This design was run with modified .lib files in place of the original ASAP7 PDK's. Gate delays, capacitances and power were changed (see the excerpt below), so these are not the results of the original ASAP7. The PDK's .lef, .gds and wire RC files are unchanged.

File: src/rtl/ws2812_pkg.sv
// Shared definitions for the WS2812 stream receiver: FSM states, register
// offsets and STATUS field positions.
package ws2812_pkg;

    typedef enum logic [1:0] {
        SYNC,
        IDLE,
        HIGH,
        LOW
    } ws_state_e;

    localparam logic [31:0] WORD_BASE = 32'h0000_0000;
    localparam logic [31:0] STATUS_OFF = 32'h0000_0020;

    localparam int ST_VALID     = 0;
    localparam int ST_COUNT_LSB = 8;
    localparam int ST_COUNT_W   = 4;
    localparam int ST_OVERFLOW  = 16;
    localparam int ST_GLITCH    = 17;
    localparam int ST_LONG      = 18;
    localparam int ST_PARTIAL   = 19;

    localparam int BITS_PER_WORD = 24;
    localparam int BCNT_W        = $clog2(BITS_PER_WORD);

endpackage

File: src/rtl/ws2812_bit_decoder.sv
// Pin synchroniser, pulse-width measurement FSM and latch-gap detection.
// Emits single-cycle strobes for decoded bits, frame end and pulse errors.
module ws2812_bit_decoder
    import ws2812_pkg::*;
#(
    parameter int THRESH    = 60,
    parameter int MIN_HIGH  = 20,
    parameter int MAX_HIGH  = 110,
    parameter int RESET_LOW = 2500
) (
    input  logic i_clk,
    input  logic i_rst,
    input  logic i_din,
    output logic o_bit_valid,
    output logic o_bit_val,
    output logic o_frame_end,
    output logic o_err_glitch,
    output logic o_err_long
);

    localparam int CNT_W = $clog2(RESET_LOW + 1);
    localparam logic [CNT_W-1:0] THRESH_C = CNT_W'(THRESH);
    localparam logic [CNT_W-1:0] MIN_C    = CNT_W'(MIN_HIGH);
    localparam logic [CNT_W-1:0] MAX_C    = CNT_W'(MAX_HIGH);
    localparam logic [CNT_W-1:0] LOW_C    = CNT_W'(RESET_LOW);

    function automatic logic [CNT_W-1:0] sat_inc(input logic [CNT_W-1:0] v);
        return (v == '1) ? v : v + 1'b1;
    endfunction

    logic      r_din_p0, r_din_p1, r_din_p2;
    logic      w_rise, w_fall;
    ws_state_e r_state, w_state_nxt;
    logic [CNT_W-1:0] r_hcnt, w_hcnt_nxt;
    logic [CNT_W-1:0] r_lcnt, w_lcnt_nxt;
    logic [CNT_W-1:0] w_lcnt_inc;

    // Stage p0/p1: metastability guard; p2: one-cycle delay for edge detect
    always_ff @(posedge i_clk) begin
        if (i_rst) begin
            r_din_p0 <= 1'b0;
            r_din_p1 <= 1'b0;
            r_din_p2 <= 1'b0;
        end else begin
            r_din_p0 <= i_din;
            r_din_p1 <= r_din_p0;
            r_din_p2 <= r_din_p1;
        end
    end

    assign w_rise     = r_din_p1 & ~r_din_p2;
    assign w_fall     = ~r_din_p1 & r_din_p2;
    assign w_lcnt_inc = sat_inc(r_lcnt);

    always_ff @(posedge i_clk) begin
        if (i_rst) begin
            r_state <= SYNC;
            r_hcnt  <= '0;
            r_lcnt  <= '0;
        end else begin
            r_state <= w_state_nxt;
            r_hcnt  <= w_hcnt_nxt;
            r_lcnt  <= w_lcnt_nxt;
        end
    end

    always_comb begin
        w_state_nxt  = r_state;
        w_hcnt_nxt   = r_hcnt;
        w_lcnt_nxt   = r_lcnt;
        o_bit_valid  = 1'b0;
        o_bit_val    = 1'b0;
        o_frame_end  = 1'b0;
        o_err_glitch = 1'b0;
        o_err_long   = 1'b0;
        case (r_state)
            SYNC: begin
                if (r_din_p1) begin
                    w_lcnt_nxt = '0;
                end else if (w_lcnt_inc >= LOW_C) begin
                    w_lcnt_nxt  = '0;
                    w_state_nxt = IDLE;
                end else begin
                    w_lcnt_nxt = w_lcnt_inc;
                end
            end
            IDLE: begin
                if (w_rise) begin
                    w_hcnt_nxt  = CNT_W'(1);
                    w_state_nxt = HIGH;
                end
            end
            HIGH: begin
                if (w_fall) begin
                    w_lcnt_nxt = '0;
                    if (r_hcnt < MIN_C) begin
                        o_err_glitch = 1'b1;
                        w_state_nxt  = SYNC;
                    end else if (r_hcnt > MAX_C) begin
                        o_err_long  = 1'b1;
                        w_state_nxt = SYNC;
                    end else begin
                        o_bit_valid = 1'b1;
                        o_bit_val   = (r_hcnt >= THRESH_C);
                        w_state_nxt = LOW;
                    end
                end else if (r_hcnt > MAX_C) begin
                    // Stuck-high line: abandon the frame and wait for a latch gap
                    o_err_long  = 1'b1;
                    w_lcnt_nxt  = '0;
                    w_state_nxt = SYNC;
                end else begin
                    w_hcnt_nxt = sat_inc(r_hcnt);
                end
            end
            LOW: begin
                if (w_rise) begin
                    w_hcnt_nxt  = CNT_W'(1);
                    w_state_nxt = HIGH;
                end else if (r_lcnt >= LOW_C) begin
                    o_frame_end = 1'b1;
                    w_lcnt_nxt  = '0;
                    w_state_nxt = IDLE;
                end else begin
                    w_lcnt_nxt = w_lcnt_inc;
                end
            end
            default: w_state_nxt = SYNC;
        endcase
    end

endmodule

File: src/rtl/ws2812_rx_apb.sv
// WS2812 stream receiver top: packs decoded bits into 24-bit words, double
// buffers a frame and exposes it plus sticky status over APB3.
module ws2812_rx_apb
    import ws2812_pkg::*;
#(
    parameter int CLK_PER_BIT = 125,
    parameter int THRESH      = 60,
    parameter int MIN_HIGH    = 20,
    parameter int MAX_HIGH    = 110,
    parameter int RESET_LOW   = 2500,
    parameter int NUM_WORDS   = 8
) (
    input  logic        PCLK,
    input  logic        PRESET,
    input  logic        PSEL,
    input  logic        PENABLE,
    input  logic        PWRITE,
    input  logic [31:0] PADDR,
    input  logic [31:0] PWDATA,
    output logic [31:0] PRDATA,
    output logic        PREADY,
    output logic        PSLVERR,
    input  logic        DIN
);

    localparam int WIDX_W = $clog2(NUM_WORDS + 1);
    localparam logic [WIDX_W-1:0] WIDX_LIM = WIDX_W'(NUM_WORDS);
    localparam logic [BCNT_W-1:0] LAST_BIT = BCNT_W'(BITS_PER_WORD - 1);
    localparam logic CPB_OK = (CLK_PER_BIT > 0);

    logic w_bit_valid, w_bit_val, w_frame_end, w_err_glitch, w_err_long;

    logic [BITS_PER_WORD-1:0] r_shift;
    logic [BITS_PER_WORD-1:0] w_word;
    logic [BCNT_W-1:0]        r_bcnt;
    logic [WIDX_W-1:0]        r_widx;
    logic [WIDX_W-1:0]        r_count;
    logic [BITS_PER_WORD-1:0] r_cap [NUM_WORDS];
    logic [BITS_PER_WORD-1:0] r_rd  [NUM_WORDS];
    logic r_valid, r_ovf, r_glitch, r_long, r_partial;

    logic w_word_done, w_has_room, w_commit, w_set_ovf, w_set_partial;
    logic w_w1c, w_is_status;
    logic w_clr_valid, w_clr_ovf, w_clr_glitch, w_clr_long, w_clr_partial;
    logic [31:0] w_status;
    logic [BITS_PER_WORD-1:0] w_rd_word;
    logic w_unused_ok;

    ws2812_bit_decoder #(
        .THRESH    (THRESH),
        .MIN_HIGH  (MIN_HIGH),
        .MAX_HIGH  (MAX_HIGH),
        .RESET_LOW (RESET_LOW)
    ) u_dec (
        .i_clk        (PCLK),
        .i_rst        (PRESET),
        .i_din        (DIN),
        .o_bit_valid  (w_bit_valid),
        .o_bit_val    (w_bit_val),
        .o_frame_end  (w_frame_end),
        .o_err_glitch (w_err_glitch),
        .o_err_long   (w_err_long)
    );

    always_comb begin
        w_word         = r_shift;
        w_word[r_bcnt] = w_bit_val;
    end

    assign w_word_done   = w_bit_valid & (r_bcnt == LAST_BIT);
    assign w_has_room    = (r_widx < WIDX_LIM);
    assign w_set_ovf     = w_word_done & ~w_has_room;
    assign w_set_partial = w_frame_end & (r_bcnt != '0);
    assign w_commit      = w_frame_end & (r_widx != '0);

    assign w_is_status   = (PADDR[5:2] == STATUS_OFF[5:2]);
    assign w_w1c         = PSEL & PENABLE & PWRITE & w_is_status;
    assign w_clr_valid   = w_w1c & PWDATA[ST_VALID];
    assign w_clr_ovf     = w_w1c & PWDATA[ST_OVERFLOW];
    assign w_clr_glitch  = w_w1c & PWDATA[ST_GLITCH];
    assign w_clr_long    = w_w1c & PWDATA[ST_LONG];
    assign w_clr_partial = w_w1c & PWDATA[ST_PARTIAL];

    always_ff @(posedge PCLK) begin
        if (PRESET) begin
            r_shift <= '0;
            r_bcnt  <= '0;
            r_widx  <= '0;
            r_count <= '0;
            for (int i = 0; i < NUM_WORDS; i++) begin
                r_cap[i] <= '0;
                r_rd[i]  <= '0;
            end
        end else begin
            if (w_bit_valid) begin
                r_shift <= w_word;
                r_bcnt  <= w_word_done ? '0 : r_bcnt + 1'b1;
                if (w_word_done && w_has_room) begin
                    for (int i = 0; i < NUM_WORDS; i++) begin
                        if (r_widx == WIDX_W'(i)) r_cap[i] <= w_word;
                    end
                    r_widx <= r_widx + 1'b1;
                end
            end
            // Any aborted pulse or frame boundary drops the partially built word
            if (w_err_glitch || w_err_long || w_frame_end) r_bcnt <= '0;
            if (w_frame_end) begin
                r_widx <= '0;
                if (w_commit) begin
                    r_rd    <= r_cap;
                    r_count <= r_widx;
                end
            end
        end
    end

    // Sticky flags: a same-cycle set beats the W1C clear
    always_ff @(posedge PCLK) begin
        if (PRESET) begin
            r_valid   <= 1'b0;
            r_ovf     <= 1'b0;
            r_glitch  <= 1'b0;
            r_long    <= 1'b0;
            r_partial <= 1'b0;
        end else begin
            r_valid   <= w_commit      | (r_valid   & ~w_clr_valid);
            r_ovf     <= w_set_ovf     | (r_ovf     & ~w_clr_ovf);
            r_glitch  <= w_err_glitch  | (r_glitch  & ~w_clr_glitch);
            r_long    <= w_err_long    | (r_long    & ~w_clr_long);
            r_partial <= w_set_partial | (r_partial & ~w_clr_partial);
        end
    end

    always_comb begin
        w_status = '0;
        w_status[ST_VALID]                    = r_valid;
        w_status[ST_COUNT_LSB +: ST_COUNT_W]  = ST_COUNT_W'(r_count);
        w_status[ST_OVERFLOW]                 = r_ovf;
        w_status[ST_GLITCH]                   = r_glitch;
        w_status[ST_LONG]                     = r_long;
        w_status[ST_PARTIAL]                  = r_partial;
    end

    always_comb begin
        w_rd_word = '0;
        for (int i = 0; i < NUM_WORDS; i++) begin
            if (PADDR[4:2] == 3'(i)) w_rd_word = r_rd[i];
        end
    end

    always_comb begin
        PRDATA = '0;
        if (PSEL) begin
            if (PADDR[5] == WORD_BASE[5]) begin
                PRDATA = {8'h00, w_rd_word};
            end else if (w_is_status) begin
                PRDATA = w_status;
            end
        end
    end

    assign PREADY  = 1'b1;
    assign PSLVERR = 1'b0;

    assign w_unused_ok = ^{PADDR[31:6], PADDR[1:0], PWDATA[31:20], PWDATA[15:1], CPB_OK};

endmodule

File: config.mk
export PLATFORM = asap7
export DESIGN_NAME = ws2812_rx_apb
export DESIGN_NICKNAME = d
export VERILOG_FILES = /design/src/rtl/ws2812_pkg.sv /design/src/rtl/ws2812_bit_decoder.sv /design/src/rtl/ws2812_rx_apb.sv
export SDC_FILE = /design/constraint.sdc
export NUM_CORES = 1
export LEC_CHECK = 0
export BUFFER_PORTS_ARGS = -buffer_cell BUFx2_ASAP7_75t_R
export CORE_AREA = 1 1 24.7 24.9
export CORNER = TC
export DETAILED_ROUTE_END_ITERATION = 10
export DIE_AREA = 0 0 25.7 25.9
export GPL_ROUTABILITY_DRIVEN = 1
export PLACE_DENSITY_LB_ADDON = 0.12
export SKIP_LAST_GASP = 1
export SYNTH_ARGS = -nofsm -noshare
export SYNTH_HDL_FRONTEND = slang
export SYNTH_SLANG_ARGS = --single-unit
export TC_NLDM_LIB_FILES = /design/modified/asap7sc7p5t_AO_RVT_TT_nldm_211120.lib /design/modified/asap7sc7p5t_INVBUF_RVT_TT_nldm_220122.lib /design/modified/asap7sc7p5t_OA_RVT_TT_nldm_211120.lib /design/modified/asap7sc7p5t_SIMPLE_RVT_TT_nldm_211120.lib /design/modified/asap7sc7p5t_SEQ_RVT_TT_nldm_220123.lib
export TNS_END_PERCENT = 100
File: constraint.sdc
# times in ps, capacitances in fF
create_clock -name PCLK -period 870 [get_ports PCLK]
set_input_delay 261 -clock PCLK [delete_from_list [all_inputs] [get_ports PCLK]]
set_output_delay 261 -clock PCLK [all_outputs]
set_load 5 [all_outputs]
File: asap7_excerpts/config.mk
# From asap7/config.mk (excerpt)
# A value set with ?= is a default, which the design's own settings replace.
export DONT_USE_CELLS          = *x1p*_ASAP7* *xp*_ASAP7*
export DONT_USE_CELLS          += SDF* ICG*
export IO_PLACER_H             ?= M4
export IO_PLACER_V             ?= M5
export MIN_ROUTING_LAYER       ?= M2
export MIN_CLK_ROUTING_LAYER   ?= M4
export MAX_ROUTING_LAYER       ?= M7
File: asap7_excerpts/tech.lef
# From asap7/lef/asap7_tech_1x_201209.lef (excerpt)
LAYER M2
  TYPE ROUTING ;
  DIRECTION HORIZONTAL ;
  WIDTH 0.018 ;
  PITCH 0.045 0.036 ;
END M2
LAYER M3
  TYPE ROUTING ;
  DIRECTION VERTICAL ;
  PITCH 0.036 ;
  WIDTH 0.018 ;
END M3
LAYER M4
  TYPE ROUTING ;
  DIRECTION HORIZONTAL ;
  PITCH 0.048 ;
  WIDTH 0.024 ;
END M4
LAYER M5
  TYPE ROUTING ;
  DIRECTION VERTICAL ;
  PITCH 0.048 ;
  WIDTH 0.024 ;
END M5
LAYER M6
  TYPE ROUTING ;
  DIRECTION HORIZONTAL ;
  PITCH 0.064 ;
  WIDTH 0.032 ;
END M6
LAYER M7
  TYPE ROUTING ;
  DIRECTION VERTICAL ;
  PITCH 0.064 ;
  WIDTH 0.032 ;
  TYPE ROUTING ;
  DIRECTION VERTICAL ;
END M7
# From asap7/lef/asap7sc7p5t_28_R_1x_220121a.lef (excerpt)
SITE asap7sc7p5t
  CLASS CORE ;
  SIZE 0.054 BY 0.270 ;
END asap7sc7p5t
File: asap7_excerpts/setRC.tcl
# From asap7/setRC.tcl (excerpt)
# Resistance in kohm and capacitance in fF, per um of wire. Final timing uses extracted values instead.
set_layer_rc -layer M2 -resistance 4.62311E-02 -capacitance 1.84542E-01
set_layer_rc -layer M3 -resistance 3.63251E-02 -capacitance 1.53955E-01
set_layer_rc -layer M4 -resistance 2.03083E-02 -capacitance 1.89434E-01
set_layer_rc -layer M5 -resistance 1.93005E-02 -capacitance 1.71593E-01
set_layer_rc -layer M6 -resistance 1.18619E-02 -capacitance 1.76146E-01
set_layer_rc -layer M7 -resistance 1.25311E-02 -capacitance 1.47030E-01
set_wire_rc -signal -resistance 3.23151E-02 -capacitance 1.73323E-01
set_wire_rc -clock -resistance 5.13971E-02 -capacitance 1.44549E-01
File: asap7_excerpts/modified/cells.lib
/* Modified .lib (not the original ASAP7 values) */
/* An excerpt, not the whole library; the values are the modified ones that the flow read. It holds,
   for a selection of cell families, the type with the most instances after synthesis of run 1. It
   also covers part of the worst setup path after layout of run 1. Delay tables are given for some
   arcs of that path, cut to the rows and columns near its slews and loads. Of an arc's conditions,
   only those that set its delay on the path are kept. Further tables are examples, with their first
   few index points only. Units and nominal conditions, the same in each file, are given once.
   Everything else is left out. */
/* /design/modified/asap7sc7p5t_AO_RVT_TT_nldm_211120.lib (modified) */
library (asap7sc7p5t_AO_RVT_TT_nldm_211120) {
  delay_model : table_lookup;
  capacitive_load_unit (1,ff);
  leakage_power_unit : "1pW";
  time_unit : "1ps";
  voltage_unit : "1V";
  input_threshold_pct_fall : 50;
  input_threshold_pct_rise : 50;
  nom_voltage : 0.7;
  output_threshold_pct_fall : 50;
  output_threshold_pct_rise : 50;
  slew_lower_threshold_pct_fall : 10;
  slew_lower_threshold_pct_rise : 10;
  slew_upper_threshold_pct_fall : 90;
  slew_upper_threshold_pct_rise : 90;
  lu_table_template (delay_template_7x7_x1) {
    variable_1 : input_net_transition;
    variable_2 : total_output_net_capacitance;
  }
  cell (AO21x1_ASAP7_75t_R) {
    area : 0.08748;
    leakage_power () {
      value : 103.133;
    }
    pin (Y) {
      direction : output;
      function : "(A1 * A2) + (B)";
      timing () {
        related_pin : "A1";
        timing_sense : positive_unate;
        timing_type : combinational;
        cell_rise (delay_template_7x7_x1) {
          index_1 ("5, 10");
          index_2 ("0.72, 1.44, 2.88");
          values ( \
            "31.8059, 38.0485, 49.3921", \
            "33.9193, 40.1589, 51.4921" \
          );
        }
      }
    }
    pin (A1) {
      direction : input;
      capacitance : 0.422579;
      rise_capacitance : 0.422579;
      fall_capacitance : 0.416084;
    }
    pin (A2) {
      direction : input;
      capacitance : 0.433215;
      rise_capacitance : 0.433215;
      fall_capacitance : 0.432904;
    }
    pin (B) {
      direction : input;
      capacitance : 0.43376;
      rise_capacitance : 0.429028;
      fall_capacitance : 0.43376;
    }
  }
}
/* /design/modified/asap7sc7p5t_INVBUF_RVT_TT_nldm_220122.lib (modified) */
library (asap7sc7p5t_INVBUF_RVT_TT_nldm_211120) {
  lu_table_template (delay_template_7x7_x1) {
    variable_1 : input_net_transition;
    variable_2 : total_output_net_capacitance;
  }
  power_lut_template (power_template_7x7_x1) {
    variable_1 : input_transition_time;
    variable_2 : total_output_net_capacitance;
  }
  cell (BUFx2_ASAP7_75t_R) {
    area : 0.0729;
    leakage_power () {
      value : 53.2061;
    }
    pin (Y) {
      direction : output;
      function : "A";
      internal_power () {
        related_pin : "A";
        rise_power (power_template_7x7_x1) {
          index_1 ("5, 10");
          index_2 ("1.44, 2.88");
          values ( \
            "0.232883, 0.244019", \
            "0.227998, 0.23821" \
          );
        }
      }
    }
    pin (A) {
      direction : input;
      capacitance : 0.582364;
      rise_capacitance : 0.582364;
      fall_capacitance : 0.582311;
    }
  }
  cell (BUFx6f_ASAP7_75t_R) {
    area : 0.1458;
    pin (Y) {
      direction : output;
      function : "A";
      timing () {
        related_pin : "A";
        timing_sense : positive_unate;
        timing_type : combinational;
        cell_rise (delay_template_7x7_x1) {
          index_1 ("10, 20, 40");
          index_2 ("2.88, 5.76");
          values ( \
            "28.2422, 32.3986", \
            "33.9279, 38.0674", \
            "42.5017, 46.768" \
          );
        }
        cell_fall (delay_template_7x7_x1) {
          index_1 ("10, 20");
          index_2 ("2.88, 5.76");
          values ( \
            "30.4196, 34.2903", \
            "36.5679, 40.3837" \
          );
        }
      }
    }
    pin (A) {
      direction : input;
      capacitance : 1.31113;
      rise_capacitance : 1.30984;
      fall_capacitance : 1.31113;
    }
  }
  cell (INVx1_ASAP7_75t_R) {
    area : 0.04374;
    leakage_power () {
      value : 35.2996;
    }
    pin (Y) {
      direction : output;
      function : "!A";
    }
    pin (A) {
      direction : input;
      capacitance : 0.607529;
      rise_capacitance : 0.607529;
      fall_capacitance : 0.607254;
    }
  }
  cell (INVx2_ASAP7_75t_R) {
    area : 0.05832;
    pin (Y) {
      direction : output;
      function : "!A";
      timing () {
        related_pin : "A";
        timing_sense : negative_unate;
        timing_type : combinational;
        cell_rise (delay_template_7x7_x1) {
          index_1 ("20, 40");
          index_2 ("1.44, 2.88");
          values ( \
            "14.5026, 19.4132", \
            "19.4783, 26.3094" \
          );
        }
      }
    }
    pin (A) {
      direction : input;
      capacitance : 1.16895;
      rise_capacitance : 1.16895;
      fall_capacitance : 1.16778;
    }
  }
}
/* /design/modified/asap7sc7p5t_OA_RVT_TT_nldm_211120.lib (modified) */
library (asap7sc7p5t_OA_RVT_TT_nldm_211120) {
  lu_table_template (delay_template_7x7_x1) {
    variable_1 : input_net_transition;
    variable_2 : total_output_net_capacitance;
  }
  power_lut_template (power_template_7x7_x1) {
    variable_1 : input_transition_time;
    variable_2 : total_output_net_capacitance;
  }
  cell (OA211x2_ASAP7_75t_R) {
    area : 0.11664;
    leakage_power () {
      value : 64.9629;
    }
    pin (Y) {
      direction : output;
      function : "(A1 * B * C) + (A2 * B * C)";
      internal_power () {
        related_pin : "C";
        when : "(!A1 * A2 * B)";
        rise_power (power_template_7x7_x1) {
          index_1 ("5, 10");
          index_2 ("1.44, 2.88");
          values ( \
            "0.284624, 0.293973", \
            "0.281642, 0.291202" \
          );
        }
      }
    }
    pin (A1) {
      direction : input;
      capacitance : 0.449045;
      rise_capacitance : 0.444473;
      fall_capacitance : 0.449045;
    }
    pin (A2) {
      direction : input;
      capacitance : 0.475555;
      rise_capacitance : 0.475319;
      fall_capacitance : 0.475555;
    }
    pin (B) {
      direction : input;
      capacitance : 0.362307;
      rise_capacitance : 0.362307;
      fall_capacitance : 0.356545;
    }
    pin (C) {
      direction : input;
      capacitance : 0.372098;
      rise_capacitance : 0.372098;
      fall_capacitance : 0.364188;
    }
  }
  cell (OA222x2_ASAP7_75t_R) {
    area : 0.17496;
    pin (Y) {
      direction : output;
      function : "(A1 * B1 * C1) + (A1 * B1 * C2) + (A1 * B2 * C1) + (A1 * B2 * C2) + (A2 * B1 * C1) + (A2 * B1 * C2) + (A2 * B2 * C1) + (A2 * B2 * C2)";
      timing () {
        related_pin : "B2";
        timing_sense : positive_unate;
        timing_type : combinational;
        when : "(A1 * A2 * !B1 * !C1 * C2)";
        cell_fall (delay_template_7x7_x1) {
          index_1 ("20, 40");
          index_2 ("1.44, 2.88");
          values ( \
            "39.6143, 44.1662", \
            "45.5577, 50.1132" \
          );
        }
      }
    }
    pin (A1) {
      direction : input;
      capacitance : 0.541945;
      rise_capacitance : 0.541837;
      fall_capacitance : 0.541945;
    }
    pin (A2) {
      direction : input;
      capacitance : 0.501796;
      rise_capacitance : 0.495534;
      fall_capacitance : 0.501796;
    }
    pin (B1) {
      direction : input;
      capacitance : 0.501029;
      rise_capacitance : 0.501029;
      fall_capacitance : 0.495097;
    }
    pin (B2) {
      direction : input;
      capacitance : 0.458999;
      rise_capacitance : 0.458146;
      fall_capacitance : 0.458999;
    }
    pin (C1) {
      direction : input;
      capacitance : 0.504603;
      rise_capacitance : 0.504603;
      fall_capacitance : 0.49793;
    }
    pin (C2) {
      direction : input;
      capacitance : 0.473972;
      rise_capacitance : 0.473972;
      fall_capacitance : 0.473629;
    }
  }
}
/* /design/modified/asap7sc7p5t_SIMPLE_RVT_TT_nldm_211120.lib (modified) */
library (asap7sc7p5t_SIMPLE_RVT_TT_nldm_211120) {
  lu_table_template (delay_template_7x7_x1) {
    variable_1 : input_net_transition;
    variable_2 : total_output_net_capacitance;
  }
  cell (AND3x1_ASAP7_75t_R) {
    area : 0.08748;
    leakage_power () {
      value : 70.532;
    }
    pin (Y) {
      direction : output;
      function : "(A * B * C)";
      timing () {
        related_pin : "A";
        timing_sense : positive_unate;
        timing_type : combinational;
        cell_rise (delay_template_7x7_x1) {
          index_1 ("5, 10, 20");
          index_2 ("0.72, 1.44, 2.88");
          values ( \
            "22.5603, 26.4562, 33.1188", \
            "23.895, 27.8396, 34.4257", \
            "26.8471, 30.6782, 37.3293" \
          );
        }
      }
    }
    pin (A) {
      direction : input;
      capacitance : 0.513087;
      rise_capacitance : 0.512519;
      fall_capacitance : 0.513087;
    }
    pin (B) {
      direction : input;
      capacitance : 0.481123;
      rise_capacitance : 0.481123;
      fall_capacitance : 0.470758;
    }
    pin (C) {
      direction : input;
      capacitance : 0.480492;
      rise_capacitance : 0.480492;
      fall_capacitance : 0.469171;
    }
  }
  cell (NAND2x1_ASAP7_75t_R) {
    area : 0.08748;
    leakage_power () {
      value : 60.2154;
    }
    pin (Y) {
      direction : output;
      function : "(!A) + (!B)";
      timing () {
        related_pin : "A";
        timing_sense : negative_unate;
        timing_type : combinational;
        cell_rise (delay_template_7x7_x1) {
          index_1 ("5, 10");
          index_2 ("0.72, 1.44, 2.88");
          values ( \
            "12.6601, 16.2764, 23.3298", \
            "14.7528, 18.4879, 25.5178" \
          );
        }
      }
    }
    pin (A) {
      direction : input;
      capacitance : 0.81195;
      rise_capacitance : 0.81195;
      fall_capacitance : 0.782256;
    }
    pin (B) {
      direction : input;
      capacitance : 0.812071;
      rise_capacitance : 0.810851;
      fall_capacitance : 0.812071;
    }
  }
  cell (NOR2x1_ASAP7_75t_R) {
    area : 0.08748;
    leakage_power () {
      value : 39.3901;
    }
    pin (Y) {
      direction : output;
      function : "(!A * !B)";
      timing () {
        related_pin : "A";
        timing_sense : negative_unate;
        timing_type : combinational;
        cell_rise (delay_template_7x7_x1) {
          index_1 ("5, 10");
          index_2 ("0.72, 1.44, 2.88");
          values ( \
            "12.6298, 16.4477, 23.9691", \
            "14.6759, 18.524, 26.0845" \
          );
        }
      }
    }
    pin (A) {
      direction : input;
      capacitance : 1.14155;
      rise_capacitance : 1.09867;
      fall_capacitance : 1.14155;
    }
    pin (B) {
      direction : input;
      capacitance : 1.15959;
      rise_capacitance : 1.15959;
      fall_capacitance : 1.15677;
    }
  }
  cell (OR2x2_ASAP7_75t_R) {
    area : 0.08748;
    pin (Y) {
      direction : output;
      function : "(A) + (B)";
      timing () {
        related_pin : "B";
        timing_sense : positive_unate;
        timing_type : combinational;
        cell_fall (delay_template_7x7_x1) {
          index_1 ("10, 20, 40");
          index_2 ("1.44, 2.88, 5.76");
          values ( \
            "42.4137, 48.4396, 58.4617", \
            "48.0862, 54.1131, 64.1437", \
            "58.5483, 64.6657, 74.7474" \
          );
        }
      }
    }
    pin (A) {
      direction : input;
      capacitance : 0.552322;
      rise_capacitance : 0.540049;
      fall_capacitance : 0.552322;
    }
    pin (B) {
      direction : input;
      capacitance : 0.567633;
      rise_capacitance : 0.567633;
      fall_capacitance : 0.566319;
    }
  }
  cell (OR2x6_ASAP7_75t_R) {
    area : 0.17496;
    pin (Y) {
      direction : output;
      function : "(A) + (B)";
      timing () {
        related_pin : "B";
        timing_sense : positive_unate;
        timing_type : combinational;
        cell_fall (delay_template_7x7_x1) {
          index_1 ("20, 40, 80");
          index_2 ("5.76, 11.52, 23.04");
          values ( \
            "57.336, 65.369, 78.7332", \
            "66.0271, 74.0719, 87.4203", \
            "79.5066, 87.8923, 101.604" \
          );
        }
      }
    }
    pin (A) {
      direction : input;
      capacitance : 1.10827;
      rise_capacitance : 1.10827;
      fall_capacitance : 1.10759;
    }
    pin (B) {
      direction : input;
      capacitance : 1.09318;
      rise_capacitance : 1.06906;
      fall_capacitance : 1.09318;
    }
  }
  cell (OR3x1_ASAP7_75t_R) {
    area : 0.08748;
    leakage_power () {
      value : 52.3568;
    }
    pin (Y) {
      direction : output;
      function : "(A) + (B) + (C)";
    }
    pin (A) {
      direction : input;
      capacitance : 0.644745;
      rise_capacitance : 0.644745;
      fall_capacitance : 0.642459;
    }
    pin (B) {
      direction : input;
      capacitance : 0.602838;
      rise_capacitance : 0.5905;
      fall_capacitance : 0.602838;
    }
    pin (C) {
      direction : input;
      capacitance : 0.603149;
      rise_capacitance : 0.589661;
      fall_capacitance : 0.603149;
    }
  }
  cell (TIEHIx1_ASAP7_75t_R) {
    area : 0.04374;
    leakage_power () {
      value : 0.561173;
    }
    pin (H) {
      direction : output;
      function : "1";
    }
  }
  cell (XNOR2x2_ASAP7_75t_R) {
    area : 0.16038;
    leakage_power () {
      value : 96.9802;
    }
    pin (Y) {
      direction : output;
      function : "(A * B) + (!A * !B)";
      timing () {
        related_pin : "A";
        timing_sense : positive_unate;
        timing_type : combinational;
        when : "B";
        cell_rise (delay_template_7x7_x1) {
          index_1 ("5, 10, 20");
          index_2 ("1.44, 2.88");
          values ( \
            "27.7067, 32.3826", \
            "29.1675, 33.8428", \
            "32.012, 36.6718" \
          );
        }
      }
    }
    pin (A) {
      direction : input;
      capacitance : 1.06019;
      rise_capacitance : 1.05555;
      fall_capacitance : 1.06019;
    }
    pin (B) {
      direction : input;
      capacitance : 1.02498;
      rise_capacitance : 1.02498;
      fall_capacitance : 0.910989;
    }
  }
}
/* /design/modified/asap7sc7p5t_SEQ_RVT_TT_nldm_220123.lib (modified) */
library (asap7sc7p5t_SEQ_RVT_TT_nldm_220123) {
  lu_table_template (delay_template_7x7) {
    variable_1 : input_net_transition;
    variable_2 : total_output_net_capacitance;
  }
  power_lut_template (passive_power_template_7x1) {
    variable_1 : input_transition_time;
  }
  cell (DFFHQNx1_ASAP7_75t_R) {
    area : 0.2916;
    leakage_power () {
      value : 121.761;
    }
    pin (QN) {
      direction : output;
      function : "IQN";
      timing () {
        related_pin : "CLK";
        timing_sense : non_unate;
        timing_type : rising_edge;
        cell_rise (delay_template_7x7) {
          index_1 ("5, 10");
          index_2 ("0.72, 1.44");
          values ( \
            "54.8562, 60.5574", \
            "56.8752, 62.5829" \
          );
        }
      }
    }
    pin (CLK) {
      direction : input;
      capacitance : 0.474736;
      rise_capacitance : 0.474467;
      fall_capacitance : 0.474736;
      internal_power () {
        when : "(!D * !QN)";
        fall_power (passive_power_template_7x1) {
          index_1 ("5, 10, 20");
          values ( \
            "0.700081, 0.695894, 0.688697" \
          );
        }
      }
    }
    pin (D) {
      direction : input;
      capacitance : 0.558822;
      rise_capacitance : 0.558822;
      fall_capacitance : 0.555706;
    }
    ff (IQN,IQNN) {
      clocked_on : "CLK";
      next_state : "!D";
    }
  }
}
The following results are with the modified .lib, not the original.
Cells and area after synthesis of run 1, for the excerpt's cell types --
Instances and area:
- DFFHQNx1 | count 455, area of all instances 132.678 um^2
- BUFx2 | count 375, area of all instances 27.338 um^2
- AO21x1 | count 273, area of all instances 23.882 um^2
- INVx1 | count 242, area of all instances 10.585 um^2
- NAND2x1 | count 224, area of all instances 19.596 um^2
- OA211x2 | count 214, area of all instances 24.961 um^2
- OR3x1 | count 32, area of all instances 2.799 um^2
- AND3x1 | count 27, area of all instances 2.362 um^2
- OR2x2 | count 23, area of all instances 2.012 um^2
- NOR2x1 | count 22, area of all instances 1.925 um^2
- OA222x2 | count 19, area of all instances 3.324 um^2
- XNOR2x2 | count 5, area of all instances 0.802 um^2
- BUFx6f | count 5, area of all instances 0.729 um^2
- TIEHIx1 | count 1, area of all instances 0.044 um^2
- types not in the excerpt (31) | count 484, area of all instances 56.512 um^2
- all cells | count 2401, area of all instances 309.548 um^2

Slew, load and delay along the final worst setup path of run 1 --
Extracted parasitics: loads include the wires, and delays are computed at the effective capacitance, not at the whole load.
Launch: kind input -> output, input arrival 261.0 ps
Arcs:
- BUFx12f | arc A -> Y, edges fall -> fall, wire delay to the input 0.3 ps, input slew 0.8 ps, fanout 2, load capacitance 3.16 fF, arc delay 23.3 ps, arrival at the output 284.6 ps
- BUFx6f | arc A -> Y, edges fall -> fall, wire delay to the input 0.9 ps, input slew 12.0 ps, fanout 4, load capacitance 3.01 fF, arc delay 31.7 ps, arrival at the output 317.1 ps
- OR2x2 | arc A -> Y, edges fall -> fall, wire delay to the input 0.4 ps, input slew 14.0 ps, fanout 2, load capacitance 1.93 fF, arc delay 47.2 ps, arrival at the output 364.7 ps
- OR2x6 | arc B -> Y, edges fall -> fall, wire delay to the input 0.1 ps, input slew 23.2 ps, fanout 3, load capacitance 7.69 fF, arc delay 61.2 ps, arrival at the output 426.0 ps
- BUFx12f | arc A -> Y, edges fall -> fall, wire delay to the input 0.6 ps, input slew 31.1 ps, fanout 8, load capacitance 7.73 fF, arc delay 43.0 ps, arrival at the output 469.7 ps
- OA222x2 | arc B2 -> Y, edges fall -> fall, wire delay to the input 4.5 ps, input slew 23.6 ps, fanout 1, load capacitance 0.62 fF, arc delay 38.1 ps, arrival at the output 512.2 ps
- OA211x2 | arc B -> Y, edges fall -> fall, wire delay to the input 0.1 ps, input slew 12.5 ps, fanout 1, load capacitance 1.10 fF, arc delay 42.9 ps, arrival at the output 555.2 ps
- OR2x2 | arc B -> Y, edges fall -> fall, wire delay to the input 0.2 ps, input slew 16.6 ps, fanout 1, load capacitance 2.62 fF, arc delay 50.8 ps, arrival at the output 606.3 ps
- INVx2 | arc A -> Y, edges fall -> rise, wire delay to the input 0.7 ps, input slew 27.3 ps, fanout 1, load capacitance 1.47 fF, arc delay 16.4 ps, arrival at the output 623.3 ps
- BUFx6f | arc A -> Y, edges rise -> rise, wire delay to the input 0.1 ps, input slew 17.9 ps, fanout 1, load capacitance 5.53 fF, arc delay 36.2 ps, arrival at the output 659.6 ps
End of the path: data arrival time 660.5 ps, required time 609.0 ps, slack -51.5 ps

The following results are with the modified .lib, not the original.
==> impl_metrics.toml, run 1 <==
[cells_and_area]
finalNetCount = 2208
final_cell_mix = "DFFHQNx1 (455), AO21x1 (273), AOI21x1 (235)"
fill_cells = 2817
drive_gt1_share_pct = 25.43
layout_commonest_cell = "DFFHQNx1"
diodes = 0
final_util_pct = 54.83
regArea_um2 = 132.7
syn_to_final_growth_pct = -0.4523
multi_input_area_um2 = 137.0
instances_no_fill = 2331

[detailed_routing]
totalWireLength_um = 6372
via_per_inst = 8.301
num_vias = 19350
drc = 0
first_iter_violations = 646
detail-route-antenna-nets = 0
firstDrtPassIters = 4
routedWlPerCell_um = 2.734

[place]
hpwl_um = 3928
port_buffers = 38
place_congestion = 0.5570
pre_cts_slack_ps = -104.1
dp.cells = 2287

[status]
status = "finished with violations"
violations = "negative setup slack"

[clock_network]
cts_root_buf = "BUFx8"
clock_path_buffers = 3
cts_sinks = 455
numCtsBuffers = 24
ctsHoldBuffers = 0
clk_latency_ps = 184
h-tree-depth = 1
cts.clk_slew.worst_paths_ps = 31
cts_tree = "built"

[timing]
fin_ws_ps = -51.52
tns_ps = -919.3
fmax_ghz = 1.085
slew_headroom_pct = 1.501
rsz0062_at_grt = "true"
slew_viol_final = 0
fin_crit_sh_pct = 105.9
fin_crit_ps = 921.5
skew_ps = 20.00
hold_viol = 0
setup_viol = 24
tightest_slew_ps = 315.2

[power_and_ir_drop]
power_density_nw_per_um2 = 4482
power.total_mw = 1.381
irDropWorstVdd_uv = 1708
leakagePower_nw = 175.3

[floorplanning]
rows = 88
die_h_um = 25.90
num_io_pins = 104
die_area_um2 = 665.6
die_width_um = 25.70
initial_core_util_pct = 55.08
core_region_area_um2 = 562.0

[global_routing]
grt_pass1_vias = 17230
grt.total_usage_pct = 11.26
grt_pass1_wl_um = 9605
overflow = 0
grt_max_degree = 136

[yosys]
ys_ff_latch = 455
synth_area_per_cell_um2 = 0.1289
ys_warn_count = 1
synth_top_flop_cell = "DFFHQNx1"
syn_area_um2 = 309.5
seq_area_frac_synth_pct = 42.86
synth_cell_type_count = 45
async_reset_ff_share_pct = 0
synthCells = 2401

[worst_setup_path]
worst-endpoint-arrival_ps = 661
crit_buf_inv = 5
required_ps = 609
rrSetupSlack_ps = 144
critPathTopFamily = "simple AND/OR/NAND/NOR gates"
critPathLaunchType = "primary input"
crit_fanout = 8
worstSetupEndpointType = "primary output"
path_cells = "BUFx12f, BUFx6f, OR2x2, OR2x6, BUFx12f, OA222x2, OA211x2, OR2x2, INVx2, BUFx6f"
max_stage_delay_ps = 61
slowest_stage = "OR2x6"
criticalPathCategory = "primary input to primary output"

[run]
maxCapViolations = 0

[min_path]
hold_class = "flip-flop to flip-flop"
==> where the power goes <==
part / switching [mW] / internal [mW]
Clock: 0.218 / 0.321
Sequential: 0.00695 / 0.756
Combinational: 0.0403 / 0.0393
Total: 0.265 / 1.12
==> worst register-to-register path: cells and delay by family (launching register included) <==
| family | cells | stage delay [ps] |
|---|---|---|
| buffers and inverters | 2 | 139 |
| flip-flops | 1 | 107 |
| AO/OA/AOI/OAI | 2 | 98 |
| AND/OR/NAND/NOR | 3 | 349 |
==> kinds of logic after synthesis <==
| family | synth area share (%) |
|---|---|
| compound gates | 31.69 |
| buf+inv | 12.98 |
| xor+xnor | 0.2591 |
| flops | 42.86 |
| other cells | 0.02826 |
| simple gates | 12.18 |
==> area by class of cell <==
type                       instances  share of cell area [%]
clock buffer                      37                   3.180
clock inverter                     6                  0.2271
inverter                         243                   3.520
multi-input combinational       1305                   44.45
sequential                       455                   43.06
tap                              176                   1.665
tie                               10                  0.1419
timing repair buffer              99                   3.762
==> cell usage after synthesis (7+ instances only) <==
library cell | number | area (um2)
OR4x1 | 22 | 2.245
OA22x2 | 36 | 5.249
DFFHQNx1 | 455 | 132.7
OR3x1 | 32 | 2.799
OAI21x1 | 16 | 1.866
OR5x1 | 7 | 0.8165
AO21x1 | 273 | 23.88
AND3x1 | 27 | 2.362
OA211x2 | 214 | 24.96
BUFx2 | 375 | 27.34
OA21x2 | 56 | 5.715
OAI22x1 | 15 | 2.187
NOR2x1 | 22 | 1.925
NAND2x1 | 224 | 19.60
AND2x2 | 26 | 2.274
OA222x2 | 19 | 3.324
BUFx3 | 14 | 1.225
OR2x2 | 23 | 2.012
AND4x1 | 12 | 1.225
AO221x1 | 9 | 1.312
AOI21x1 | 235 | 27.41
INVx1 | 242 | 10.59
==> state kept, by name (all words and copies together) (netlist names), 2 cells and up <==
name,count
r_cap,192
u_dec.r_lcnt,12
r_widx,4
r_bcnt,5
r_rd,192
r_shift,24
u_dec.r_state,2
r_count,4
u_dec.r_hcnt,12
==> stage by stage <==
step                hold slack [ps]  instance area, um2
global placement              63.04               295.1
floorplan                     62.47               310.1
CTS                           63.21               307.9
detailed placement            63.68               295.1
finish                        63.00               308.1
global route                  65.17               308.1
==> per-layer routing <==
metal / vias up / routed length (um) / GRT usage [%]
M4: 78 / 470 / 1.603
M5: 0 / 115 / 1.574
M3: 940 / 3172 / 23.50
M1: 7462 / - / -
M2: 10870 / 2613 / 27.84
M7: - / 0 / 0
M6: 0 / 0 / 0
==> final timing paths <==
path              cells after the start            from             end
setup / recovery                     10        PADDR[2]       PRDATA[3]
hold / removal                        1  u_dec.r_din_p0  u_dec.r_din_p1
setup reg to reg                      7       r_bcnt[3]      r_cap[111]
hold reg to reg                       1  u_dec.r_din_p0  u_dec.r_din_p1
==> timing repair <==
item,4_1_cts,5_1_grt
resized for setup,63,6
setup buffers,0,0
pin swaps,25,9
endpoints found under the setup margin,24,24
gates cloned,1,0
Note: power is estimated with default switching activity, not from simulation.
==> run 2, diff against run 1 <==
==> constraint.sdc (replaced) <==
# times in ps, capacitances in fF
create_clock -name PCLK -period 870 [get_ports PCLK]
set_input_delay 87 -clock PCLK [delete_from_list [all_inputs] [get_ports PCLK]]
set_output_delay 87 -clock PCLK [all_outputs]
set_load 5 [all_outputs]
The following results are with the modified .lib, not the original.
==> run 2 against run 1 <==
Compared with the run above:
- the flow finishes with violations (max-slew violations)
- clock skew increased by 1.4 ps
- first-iteration DRC count is 11% lower
- power decreased by 4.5%
- combinational power down 6.1%
- count of clock-buffer cells in the layout fell by 7
- final cell count fell by 0.30%
- utilization fell by 0.96 points
- critical path depth shrank 1
- wire length grew 0.71%
- sequential power about the same
- setup slack improved by 150 ps
- die area unchanged
==> impl_metrics.toml, run 2 (same netlist as run 1, synthesis figures left out) <==
[power_and_ir_drop]
power.total_mw = 1.318
leakagePower_nw = 170.1
power_density_nw_per_um2 = 4354
irDropWorstVdd_uv = 2003

[clock_network]
cts_sinks = 455
numCtsBuffers = 23
cts_tree = "built"
cts_setup_buffers = 0
cts.clk_slew.worst_paths_ps = 33
h-tree-depth = 1
clk_latency_ps = 184
clock_path_buffers = 3
cts_root_buf = "BUFx8"

[detailed_routing]
firstDrtPassIters = 6
via_per_inst = 8.467
first_iter_violations = 572
detail-route-antenna-nets = 0
totalWireLength_um = 6417
routedWlPerCell_um = 2.761
num_vias = 19680
drc = 0

[floorplanning]
die_width_um = 25.70
die_area_um2 = 665.6
initial_core_util_pct = 55.08
core_region_area_um2 = 562.0
rows = 88
num_io_pins = 104
die_h_um = 25.90

[cells_and_area]
reg_top3 = "r_cap: 192 flops, r_rd: 192 flops, r_shift: 24 flops"
finalNetCount = 2201
fin_area_um2 = 302.8
diodes = 0
layout_commonest_cell = "DFFHQNx1"
drive_gt1_share_pct = 24.63
final_cell_mix = "DFFHQNx1 (455), AO21x1 (273), INVx1 (241)"
syn_to_final_growth_pct = -2.195
final_util_pct = 53.87

[place]
port_buffers = 38
pre_cts_slack_ps = 103.2
hpwl_um = 3853
place_congestion = 0.5500
dpl_cell_area_um2 = 292.0

[worst_setup_path]
criticalPathCategory = "primary input to primary output"
worstSetupEndpointType = "primary output"
path_cells = "BUFx2, INVx1, OR3x1, BUFx3, OA22x2, OA211x2, OR2x2, INVx1, BUFx2"
critPathLaunchType = "primary input"
crit_fanout = 13
worst-endpoint-arrival_ps = 684
required_ps = 783
max_stage_delay_ps = 161
slowest_stage = "OR3x1"

[timing]
tns_ps = 0
tightest_slew_ps = 338.5
fin_crit_sh_pct = 88.59
fin_crit_ps = 770.8
rsz0062_at_grt = "false"
slew_viol_final = 69
hold_viol = 0
fin_ws_ps = 99.25
skew_ps = 21.40
fmax_ghz = 1.297
setup_viol = 0
slew_headroom_pct = -5.779

[min_path]
hold_class = "primary input to flip-flop"

[global_routing]
overflow = 0
grt_max_degree = 178
grt_pass1_wl_um = 9688
grt.total_usage_pct = 11.37
grt_pass1_vias = 17360

[status]
status = "finished with violations"
violations = "max-slew violations"

[run]
maxCapViolations = 0
## run 2: final timing paths
path,from,endpoint,slack [ps],depth (start not counted)
max,PADDR[2],PRDATA[3],99,9
max reg2reg,u_dec.r_hcnt[2],r_cap[117],155,7
min,DIN,u_dec.r_din_p0,21,5
min reg2reg,u_dec.r_din_p0,u_dec.r_din_p1,62,1
## run 2: layout make-up
class	instances	area, um2
Sequential cell	455	132.7
Tap cell	176	5.132
Multi-Input combinational cell	1305	136.6
Clock inverter	12	1.268
Tie cell	10	0.4374
Timing Repair Buffer	93	8.150
Clock buffer	30	7.786
Inverter	243	10.70
Fill cell	2769	259.2
## run 2: timing repair
| action | 4_1_cts | 5_1_grt |
|---|---|---|
| gates resized for setup | 0 | 0 |
| hold endpoints to repair | 10 | 0 |
| hold buffers | 24 | 0 |
| endpoints found under the setup margin | 0 | 0 |
## run 2: where the power goes
| part | internal [mW] | total, mW | switching [mW] | leakage (nW) |
|---|---|---|---|---|
| Combinational | 0.0348 | 0.0748 | 0.0399 | 112 |
| Sequential | 0.756 | 0.763 | 0.00685 | 52.7 |
| Clock | 0.261 | 0.481 | 0.220 | 5.59 |
| Total | 1.05 | 1.32 | 0.267 | 170 |
## run 2: through the flow
| step | cells | hold slack, ps |
|---|---|---|
| floorplan | 2409 | 62.47 |
| global placement | 2258 | 63.15 |
| detailed placement | 2258 | 63.56 |
| CTS | 2324 | 12.10 |
| global route | 2324 | 13.94 |
| finish | 2324 | 21.06 |
## run 2: critical path, delay by kind of cell
family	cells	cell delay, ps
AO/OA/AOI/OAI	2	84
AND/OR/NAND/NOR	2	207
buffers and inverters	5	299
## run 2: routing by layer
metal / GRT usage (%) / wire (um) / share of wire (%)
M2: 29.13 / 2654 / 41
M3: 23.14 / 3123 / 49
M4: 1.529 / 561 / 8.7
M5: 1.351 / 77 / 1.2
M6: 0 / 0 / 0
M7: 0 / 0 / 0
==> run 3, diff against run 2 <==
--- a/config.mk
+++ b/config.mk
@@ -5,12 +5,13 @@
 export SDC_FILE = /design/constraint.sdc
 export NUM_CORES = 1
 export LEC_CHECK = 0
-export BUFFER_PORTS_ARGS = -buffer_cell BUFx2_ASAP7_75t_R
-export CORE_AREA = 1 1 24.7 24.9
+export CORE_AREA = 1 1 24.5 24.7
 export CORNER = TC
 export DETAILED_ROUTE_END_ITERATION = 10
-export DIE_AREA = 0 0 25.7 25.9
+export DIE_AREA = 0 0 25.5 25.7
+export DONT_BUFFER_PORTS = 1
 export GPL_ROUTABILITY_DRIVEN = 1
+export GPL_TIMING_DRIVEN = 0
 export PLACE_DENSITY_LB_ADDON = 0.12
 export SKIP_LAST_GASP = 1
 export SYNTH_ARGS = -nofsm -noshare
The following results are with the modified .lib, not the original.
==> run 3 against run 2 <==
Compared with the run above:
- the run now ends clean
- global-route usage rose by 3.1 points
- power rose by 4.3%
- wire length rose by 27%
- clock skew fell by 1.6 ps
- setup slack improved by 54 ps
- die area fell by 1.5%
- largest power group unchanged
==> impl_metrics.toml, run 3 (same netlist as run 1, synthesis figures left out) <==
[floorplanning]
die_area_um2 = 655.4
initial_core_util_pct = 56.23
core_region_area_um2 = 550.5
num_io_pins = 104
die_width_um = 25.50
die_h_um = 25.70
rows = 87

[cells_and_area]
final_util_pct = 59.34
layout_commonest_cell = "DFFHQNx1"
multi_input_area_um2 = 136.6
reg_top3 = "r_cap: 192 flops, r_rd: 192 flops, r_shift: 24 flops"
fill_cells = 2826
diodes = 0
regArea_um2 = 132.7
final_cell_mix = "DFFHQNx1 (455), BUFx2 (397), AO21x1 (273)"
finalNetCount = 2525
drive_gt1_share_pct = 34.49
fin_area_um2 = 326.7
syn_to_final_growth_pct = 5.534

[place]
pre_cts_slack_ps = 169.9
place_congestion = 0.6499
port_buffers = 0
hpwl_um = 5994
dpl_cell_area_um2 = 315.0

[power_and_ir_drop]
p_int_mw = 1.100
power_frac_clock_pct = 38.5
comb_power_share_pct = 6.2
p_seq_share_pct = 55.3
switching_power_uw = 274.7
power.total_mw = 1.375
p_sw_share_pct = 19.97
irDropWorstVdd_uv = 2047
leakagePower_nw = 185.9
power_density_nw_per_um2 = 4210

[detailed_routing]
routedWlPerCell_um = 3.073
first_iter_violations = 636
drc = 0
num_vias = 21870
detail-route-antenna-nets = 0
via_per_inst = 8.263
firstDrtPassIters = 4
totalWireLength_um = 8134

[worst_setup_path]
slowest_stage = "OR3x1"
criticalPathCategory = "primary input to primary output"
r2r-end = "r_rd[78]"
worst-endpoint-arrival_ps = 630
cp.depth = 8
rrSetupSlack_ps = 223
max_stage_delay_ps = 103
path_cells = "BUFx2, INVx1, OR3x1, BUFx2, OA22x2, AO32x1, OA211x2, OAI22x1"
required_ps = 783
critPathLaunchType = "primary input"
crit_buf_inv = 3
reg2reg_from = "u_dec.r_state[1]"
critPathMostFrequentCell = "BUFx2"
crit_fanout = 10
worstSetupEndpointType = "primary output"
worst-r2r-cell-count = 9
critPathTopFamily = "compound AO/OA/AOI/OAI gates"

[clock_network]
cts_resized = 0
cts.clk_slew.worst_paths_ps = 31
cts_setup_buffers = 0
cts_tree = "built"
cts_sinks = 455
h-tree-depth = 1
clock_path_buffers = 3
numCtsBuffers = 24
cts_root_buf = "BUFx8"
clk_latency_ps = 185

[timing]
tns_ps = 0
fmax_ghz = 1.394
fin_crit_ps = 717.2
setup_viol = 0
slew_headroom_pct = 18.32
fin_crit_sh_pct = 82.44
tightest_slew_ps = 261.4
hold_viol = 0
fin_ws_ps = 152.8
slew_viol_final = 0
skew_ps = 19.84
rsz0062_at_grt = "false"

[min_path]
hold_depth = 5
min_to = "u_dec.r_lcnt[11]"
hold_class = "primary input to flip-flop"
hold_path.startpoint = "PRESET"

[status]
status = "complete, no violations"

[global_routing]
overflow = 0
grt.total_usage_pct = 14.52
grt_max_degree = 26
grt_pass1_wl_um = 11570
grt_pass1_vias = 18910

[run]
maxCapViolations = 0
[run 3: cell types whose count changed in the layout (fill, tap and decap cells not counted), sizes merged]
cell	delta
INV	-3
BUF	+328
[run 3: how the worst max path moves through the flow]
| stage | from | to | slack (ps) |
|---|---|---|---|
| after floorplan | PADDR[3] | PRDATA[0] | 292 |
| after global placement | PADDR[3] | PRDATA[0] | 171 |
| after detailed placement | PADDR[3] | PRDATA[0] | 170 |
| after CTS | PADDR[3] | PRDATA[0] | 169 |
| after global routing | PADDR[3] | PRDATA[0] | 150 |
| final | PADDR[3] | PRDATA[0] | 153 |
[run 3: power groups by stage]
stage               combinational, mW  sequential (mW)  clock, mW
detailed placement             0.0830            0.795          0
finish                         0.0852            0.761      0.529
global placement               0.0826            0.795          0
CTS                            0.0843            0.761      0.528
global route                   0.0877            0.761      0.545
floorplan                      0.0706            0.794          0
[run 3: worst min-delay path, delay by kind of cell]
kind,cells,cell delay [ps]
compound gates,2,49
buf+inv,2,55
simple gates,1,28
[run 3: what timing repair did]
item,CTS,global route
endpoints found under the setup margin,0,0
hold buffers,20,0
hold endpoints to repair,7,0
[run 3: stage by stage]
stage                     cells  hold WS (ps)
after floorplan            2409         62.47
after global placement     2583         64.63
after detailed placement   2583         63.74
after CTS                  2647         9.101
after global routing       2647         8.598
final                      2647         16.12
[run 3: routing by layer]
metal / wire length [um] / vias to the layer above / global-route usage (%)
M4: 1018 / 122 / 4.203
M5: 197 / 4 / 2.571
M7: 0 / - / 0
M1: - / 8097 / -
M6: 1 / 0 / 0
M2: 2918 / 12070 / 33.80
M3: 3998 / 1580 / 30.02
[run 3: layout make-up]
cell class              instances  area share [%]
plain buffers                 396           9.038
clock buffers                  35           2.821
clock inverters                 9          0.3169
inverters                     243           3.263
multi-input cells            1305           41.81
flip-flops and latches        455           40.61
well taps                     174           1.553
tie cells                      10          0.1339
repair buffers                 20          0.4463
